File: src/rtl/multicycle_sequencer.sv
// Multicycle instruction sequencer: FETCH/DECODE/EXEC/MEM/WB control with a retired-instruction counter.
// Optional memory-wait timeout into a sticky ERR state is built when SEQ_MEM_TIMEOUT_EN is defined.
//
//   state  | meaning
//   FETCH  | request instruction word; IR/PC written when memory ready
//   DECODE | latch opcode into op_q
//   EXEC   | ALU setup, jump, branch resolve, or memory address phase
//   MEM    | data load/store; waits on mem_ready
//   WB     | register write-back (ALU result or load data)
//   ERR    | memory wait expired; left only by reset
module multicycle_sequencer #(
  parameter int unsigned TIMEOUT_CYCLES = 8
) (
  input  logic        clock,
  input  logic        rst_n,
  input  logic [3:0]  opcode,
  input  logic        equal,
  input  logic        less,
  input  logic        greater,
  input  logic        mem_ready,
  output logic        mem_req,
  output logic        mem_st,
  output logic        mem_load,
  output logic        PC_WE,
  output logic        IR_WE,
  output logic        reg_write,
  output logic        imm_signal,
  output logic        jump,
  output logic        mem_alu,
  output logic        branch_mux,
  output logic        branch_sig,
  output logic [1:0]  alu_control,
  output logic [2:0]  state,
  output logic [15:0] retired,
  output logic        mem_err
);

  typedef enum logic [2:0] {
    S_FETCH  = 3'd0,
    S_DECODE = 3'd1,
    S_EXEC   = 3'd2,
    S_MEM    = 3'd3,
    S_WB     = 3'd4,
    S_ERR    = 3'd5
  } state_t;

  localparam logic [3:0] OP_JMP = 4'h8;
  localparam logic [3:0] OP_LD  = 4'h9;
  localparam logic [3:0] OP_ST  = 4'hA;

  state_t      state_q;
  state_t      state_d;
  logic [3:0]  op_q;
  logic [15:0] retired_q;
  logic        br_taken;
  logic        timeout_hit;
  logic        retire;

  always_ff @(posedge clock or negedge rst_n) begin
    if (!rst_n) begin
      state_q <= S_FETCH;
    end else begin
      state_q <= state_d;
    end
  end

  always_ff @(posedge clock or negedge rst_n) begin
    if (!rst_n) begin
      op_q <= 4'h0;
    end else if (state_q == S_DECODE) begin
      op_q <= opcode;
    end
  end

`ifdef SEQ_MEM_TIMEOUT_EN
  localparam int unsigned WAIT_W = $clog2(TIMEOUT_CYCLES + 1);

  logic [WAIT_W-1:0] wait_cnt;
  logic              waiting;

  assign waiting     = ((state_q == S_FETCH) || (state_q == S_MEM)) && !mem_ready;
  assign timeout_hit = waiting && (wait_cnt == WAIT_W'(TIMEOUT_CYCLES - 1));

  // Counts only unbroken stall runs within one state.
  always_ff @(posedge clock or negedge rst_n) begin
    if (!rst_n) begin
      wait_cnt <= '0;
    end else if (!waiting || (state_d != state_q)) begin
      wait_cnt <= '0;
    end else begin
      wait_cnt <= wait_cnt + 1'b1;
    end
  end

  assign mem_err = rst_n && (state_q == S_ERR);
`else
  logic unused_timeout_cfg;

  assign unused_timeout_cfg = (TIMEOUT_CYCLES != 0);
  assign timeout_hit        = 1'b0;
  assign mem_err            = 1'b0;
`endif

  always_comb begin
    br_taken = 1'b0;
    case (op_q)
      4'hB:    br_taken = equal;
      4'hC:    br_taken = less;
      4'hD:    br_taken = greater;
      4'hE:    br_taken = equal | less;
      4'hF:    br_taken = equal | greater;
      default: br_taken = 1'b0;
    endcase
  end

  // Outputs are held low while rst_n is low, even though state_q already reads FETCH.
  always_comb begin
    state_d     = state_q;
    mem_req     = 1'b0;
    mem_st      = 1'b0;
    mem_load    = 1'b0;
    PC_WE       = 1'b0;
    IR_WE       = 1'b0;
    reg_write   = 1'b0;
    imm_signal  = 1'b0;
    jump        = 1'b0;
    mem_alu     = 1'b0;
    branch_mux  = 1'b0;
    branch_sig  = 1'b0;
    alu_control = 2'b00;
    if (rst_n) begin
      case (state_q)
        S_FETCH: begin
          mem_req = 1'b1;
          if (mem_ready) begin
            IR_WE   = 1'b1;
            PC_WE   = 1'b1;
            state_d = S_DECODE;
          end else if (timeout_hit) begin
            state_d = S_ERR;
          end
        end
        S_DECODE: state_d = S_EXEC;
        S_EXEC: begin
          if (!op_q[3]) begin
            alu_control = op_q[2:1];
            imm_signal  = op_q[0];
            state_d     = S_WB;
          end else if (op_q == OP_JMP) begin
            jump    = 1'b1;
            PC_WE   = 1'b1;
            state_d = S_FETCH;
          end else if ((op_q == OP_LD) || (op_q == OP_ST)) begin
            mem_alu = 1'b1;
            state_d = S_MEM;
          end else begin
            branch_mux = 1'b1;
            branch_sig = br_taken;
            PC_WE      = br_taken;
            state_d    = S_FETCH;
          end
        end
        S_MEM: begin
          mem_req  = 1'b1;
          mem_alu  = 1'b1;
          mem_st   = (op_q == OP_ST);
          mem_load = (op_q == OP_LD);
          if (mem_ready) begin
            state_d = (op_q == OP_LD) ? S_WB : S_FETCH;
          end else if (timeout_hit) begin
            state_d = S_ERR;
          end
        end
        S_WB: begin
          reg_write = 1'b1;
          mem_load  = (op_q == OP_LD);
          state_d   = S_FETCH;
        end
        S_ERR:   state_d = S_ERR;
        default: state_d = S_FETCH;
      endcase
    end
  end

  assign retire = (state_d == S_FETCH) &&
                  ((state_q == S_EXEC) || (state_q == S_MEM) || (state_q == S_WB));

  always_ff @(posedge clock or negedge rst_n) begin
    if (!rst_n) begin
      retired_q <= 16'h0000;
    end else if (retire) begin
      retired_q <= retired_q + 16'h0001;
    end
  end

  assign retired = retired_q;
  assign state   = state_q;

endmodule

File: config.mk
export PLATFORM = asap7
export DESIGN_NAME = multicycle_sequencer
export DESIGN_NICKNAME = d
export VERILOG_FILES = /design/src/rtl/multicycle_sequencer.sv
export SDC_FILE = /design/constraint.sdc
export NUM_CORES = 1
export LEC_CHECK = 0
export BUFFER_PORTS_ARGS = -buffer_cell BUFx2_ASAP7_75t_R
export CAP_MARGIN = 20
export CORE_MARGIN = 1
export CORE_UTILIZATION = 50
export CORNER = BC
export CTS_BUF_LIST = BUFx4_ASAP7_75t_R BUFx8_ASAP7_75t_R BUFx16f_ASAP7_75t_R
export DETAILED_ROUTE_END_ITERATION = 7
export PLACE_DENSITY = 0.77
export REMOVE_ABC_BUFFERS = 1
export SLEW_MARGIN = 15
export SYNTH_ARGS = -nofsm -noshare
export SYNTH_HDL_FRONTEND = slang
export SYNTH_SLANG_ARGS = --single-unit
File: constraint.sdc
# times in ps, capacitances in fF
create_clock -name clock -period 250 [get_ports clock]
set_input_delay 50 -clock clock [delete_from_list [all_inputs] [get_ports clock]]
set_output_delay 50 -clock clock [all_outputs]
set_load 2 [all_outputs]
# ---- Word-level counts from Yosys, hierarchy flattened
# Index checks and enable logic that the tools add are counted.
dict set report totals {
  ram_bits 0
  input_bits 10
  output_inout_bits 33
  memories 0
  register_bits 23
  mem_bits_ro 0
  elab_cells 76
  latch_bits 0
}
dict set report classes {
  n_lt_le_gt_ge 0
  shift 0
  reduce_logical 8
  muxes 49
  multipliers 0
  bitwise 2
  n_div 0
  add_sub_neg 1
  eq_ne 13
}
# cell n
set ops {}
lappend ops {{1-bit two-way mux} 35}
lappend ops {{4-bit == test (second input constant)} 8}
lappend ops {{16-bit by 1-bit adder with 16-bit output (second input constant)} 1}
lappend ops {{3-bit two-way mux} 5}
lappend ops {{3-bit case mux with 5 select lines} 1}
lappend ops {{2-bit two-way mux} 5}
lappend ops {{3-bit by 2-bit == test with 1-bit output (second input constant)} 2}
lappend ops {{3-bit == test (second input constant)} 2}
lappend ops {{3-bit logical NOT} 2}
lappend ops {{1-bit case mux with 5 select lines} 1}
lappend ops {{1-bit case mux with 2 select lines} 2}
lappend ops {{2-bit OR reduction} 2}
lappend ops {{3-bit by 1-bit == test with 1-bit output (second input constant)} 1}
lappend ops {{1-bit logical OR} 3}
lappend ops {{1-bit OR} 2}
lappend ops {{1-bit logical AND} 1}

# ---- Depth between registers and ports, before layout
dict set report depth {
  depth_word 9
  mapped_depth 9
  ltp_nobuf 6
}

# ---- Least setup slack after synthesis
# OpenSTA, ideal clock, no wires.
dict set report synth_path {
  path_kind {register to register}
  from {register retired_q[0] (netlist: retired[0])}
  to {register retired_q[15] (netlist: retired[15])}
  t_required_ps 235.3
  n_path_buf 0
  slack_ps 25.1
  setup_ps 14.7
  stages_incl_launch_ff 6
  arrival_time_ps 210.2
  period_less_slack_ps 224.9
  cell_sequence {DFFASRHQNx1 OR5x1 OR3x1 OR3x1 OR5x1 XNOR2x2}
}
dict set report synth_via {
  elab_chain_cells 1
}
# element line
set synth_lines {}
lappend synth_lines {{start: declaration} 54} ;# logic [15:0] retired_q;
lappend synth_lines {{start signal: assignment} 192} ;# retired_q <= retired_q + 16'h0001;
lappend synth_lines {{16-bit by 1-bit adder with 16-bit output} 192}
# No other way between the ends.
# A chain may end at the register's enable or synchronous reset.

# ---- Worst setup path in the final report
dict set report layout_path {
  from {register op_q[2]}
  to {output port PC_WE}
}
dict set report layout_via {
  elab_chain_cells 7
  elab_cells_between_ends 15
  cone_classes {8 x eq/ne; 6 x mux; 1 x reduce/logical}
}
# element line
set layout_lines {}
lappend layout_lines {{start: declaration} 53} ;# logic [3:0] op_q;
lappend layout_lines {{start signal: assignment} 71} ;# op_q <= opcode;
lappend layout_lines {{4-bit == test (on tied branches)} {106, 153}}
lappend layout_lines {{1-bit case mux with 5 select lines / 1-bit logical OR (equally long branches)} {106, 153}}
lappend layout_lines {{1-bit two-way mux} 153} ;# end else if ((op_q == OP_LD) || (op_q == OP_ST)) begin
lappend layout_lines {{1-bit two-way mux *} 149} ;# end else if (op_q == OP_JMP) begin
lappend layout_lines {{1-bit two-way mux *} 145} ;# if (!op_q[3]) begin
lappend layout_lines {{1-bit case mux with 2 select lines *} 132} ;# case (state_q)
lappend layout_lines {{1-bit two-way mux *} 131} ;# if (rst_n) begin
lappend layout_lines {{end: declaration} 24} ;# output logic PC_WE,
# Every way passes the cells marked *; elsewhere a longest branch is shown, timed or not.

==> results by group <==
Detailed routing
  – Drt drc: 0
  – WL/cell: 1.569 um
  – DR vias/cell: 5.877
  – Post-DRT Antenna Nets: 0
  – Final WL: 433 um
  – Via count: 1622
  – Drt pass-1 iters: 3
  – Initial DRC Count: 19

Placed design
  – Hpwl dp: 343 um
  – Final RePlAce weighted congestion: 0.5409
  – I/O Buffers: 41
  – Post-DP Area: 26.86 um2

Clocking
  – H-tree levels: 1
  – TritonCTS buffer count: 3
  – CTS tree: built
  – CTS clk-pin slew, worst paths: 18 ps
  – Post-cts hold buffer count: 0
  – Clock sink total: 23
  – Skew-Pair Late Insertion Delay: 39 ps
  – CTS Buffer Depth: 2
  – Clock Tree Root: BUFx4

Cells and area
  – NumNets Final: 239
  – # fillers: 240
  – Fin area: 27.83 um2
  – Fraction of layout cells with a size suffix above 1: 0.4079
  – Footprint of the multi-input gates: 10.69 um2
  – Utilization after layout: 0.6574
  – Antenna Cells: 0
  – Area Growth Syn to Fin: 28.38%
  – FF/Latch Area: 8.719 um2

Logic synthesis
  – Dominant synthesized flop cell: DFFASRHQNx1
  – Yosys top cell area share: 0.4022
  – Synth warn: 1
  – Async SR Flop Fraction: 1.000
  – Synth cell types: 31
  – Register area share after synthesis: 0.4022
  – List of most frequent post-synthesis cells: DFFASRHQNx1 (23), INVx1 (22), AO21x1 (13)
  – Seq cells post-synth: 23
  – Avg Inst Size Synth: 0.1408 um2
  – Top cells by area, synth: DFFASRHQNx1 (40%), XNOR2x2 (6.7%), AO21x1 (5.2%), AND3x1 (4.8%), INVx1 (4.4%)
  – Most frequent cell after synthesis: DFFASRHQNx1
  – Syn Inst Count: 154
  – Yosys top cell by area: DFFASRHQNx1
  – Synthesized cell area: 21.68 um2

GRT
  – Largest net degree at the start of global routing: 18
  – Gr usage total: 0.07273
  – Vias in the first global route: 1541
  – Grt ovf: 0
  – First-pass GRT wire length: 710 um

STA
  – Final hold slack: 7.389 ps
  – Fmax: 4043 MHz
  – Max-slew violations: 0
  – RSZ-0062 raised after global routing: yes
  – Fin crit share: 0.9892
  – Endpoints failing hold: 0
  – Final setup TNS: 0 ps
  – Layout Skew: 1.820 ps
  – # setup viols final: 0
  – Worst-margin pin slew: 49.91 ps
  – Slew margin rel.: 0.8440
  – Tmin final: 247.3 ps

Job
  – Total of max-cap violations: 0

Critical path
  – Endpoint class of the critical path: output pin
  – Most used cell along the critical path: AO21x1
  – Slowest cell on the critical path: DFFASRHQNx1
  – WP depth: 7
  – Buffers and inverters on the worst path: 2
  – Crit start category: flop
  – Worst Path Max Fanout: 5
  – Max stage delay on crit path: 57 ps
  – R2R cell count: 7
  – Worst EP arrival: 197 ps
  – Crit-path cells: INVx2 > OA21x2 > AO21x1 > AND2x2 > AO21x1 > AO21x1 > BUFx3
  – Setup slack, reg-to-reg: 5 ps
  – Critical Path RT: 200 ps
  – Setup CP Type: flop to output pin
  – Worst R2R End: retired[2]$_DFFE_PN0P_
  – Worst reg2reg startpoint: op_q[1]$_DFFE_PN0P_
  – Delay-heaviest family, CP: compound AO/OA/AOI/OAI gates

Floorplan
  – # IOs: 43
  – Core area: 42.34 um2
  – Die Y: 8.584 um
  – Core Rows: 24
  – Starting Density: 0.5120
  – Die area: 73.69 um2
  – Die extent in x: 8.584 um

Outcome
  – Status: completed

Power and ir drop
  – Leak: 14.32 nW
  – Power Dens Cells: 27000 nW/um2
  – Max rail drop VDD: 0.004690 V

Worst hold path
  – Worst Hold Class: input pin to asynchronous set/reset pin
## what timing repair did
item | in CTS | in global routing
pin swaps | 0 | 2
gates resized for setup | 1 | 2
setup buffers | 2 | 5
endpoints found under the setup margin | 2 | 2
## report_power, final
group	switching [mW]	internal, mW	leakage (nW)	total (mW)
Sequential	0.0442	0.184	2.63	0.228
Combinational	0.221	0.223	11.4	0.444
Clock	0.0410	0.0384	0.304	0.0794
## worst max path at each step
| stage | to | slack, ps | from |
|---|---|---|---|
| 2_1_floorplan | retired[2]$_DFFE_PN0P_ | -2 | state[1]$_DFF_PN0_ |
| 3_3_place_gp | retired[2]$_DFFE_PN0P_ | 12 | rst_n |
| 3_5_place_dp | retired[2]$_DFFE_PN0P_ | 9 | rst_n |
| 4_1_cts | PC_WE | -2 | op_q[2]$_DFFE_PN0P_ |
| 5_1_grt | PC_WE | -2 | op_q[2]$_DFFE_PN0P_ |
| 6_report | PC_WE | 3 | op_q[2]$_DFFE_PN0P_ |
## layout by cell type, fill, tap and decap left out, types with 3 or more instances in the layout
cell / synthesis / routed
DFFASRHQNx1: 23 / 23
BUFx3: 2 / 17
INVx1: 22 / 20
AND4x1: 5 / 5
INVx2: 3 / 5
AO21x1: 13 / 13
AND2x2: 9 / 9
OR5x1: 6 / 6
OR4x1: 4 / 4
TIEHIx1: 1 / 23
XNOR2x2: 9 / 9
BUFx2: 2 / 40
OAI21x1: 3 / 3
XNOR2x1: 5 / 5
BUFx4: 0 / 4
AND3x1: 12 / 12
OR3x1: 7 / 7
NOR2x1: 7 / 7
## state kept, by name (all words and copies together) (netlist names)
| signal | cells |
|---|---|
| retired | 16 |
| op_q | 4 |
| state | 3 |
## metal layers
| layer | track usage | share of wire | vias to the layer above | wire length (um) |
|---|---|---|---|---|
| M1 | - | - | 629 | - |
| M2 | 0.1588 | 0.37 | 881 | 160 |
| M3 | 0.1481 | 0.51 | 95 | 220 |
| M4 | 0.03072 | 0.097 | 17 | 42 |
| M5 | 0.01494 | 0.021 | 0 | 9 |
| M6 | 0 | 0 | 0 | 0 |
| M7 | 0 | 0 | - | 0 |
## metrics by stage
step	power, mW	instances	setup slack (ps)
finish	0.7514	276	2.688
global route	0.7756	276	-2.158
CTS	0.7337	271	-1.565
detailed placement	0.6505	266	8.860
global placement	0.6460	266	11.77
floorplan	0.5314	167	-2.273
## final cells by class
class,count,share of cell area
Inverter,25,0.04191
Timing Repair Buffer,57,0.1582
Multi-Input combinational cell,95,0.3840
Tap cell,48,0.05029
Tie cell,24,0.03772
Clock buffer,4,0.01467
Sequential cell,23,0.3133
## kinds of logic after synthesis
kind of cell,Yosys count,synth area share
buf+inv,34,0.1009
other cells,2,0.004035
xor+xnor,15,0.1150
simple gates,55,0.2414
compound gates,25,0.1365
flops,23,0.4022
Note: power is estimated with default switching activity, not from simulation.
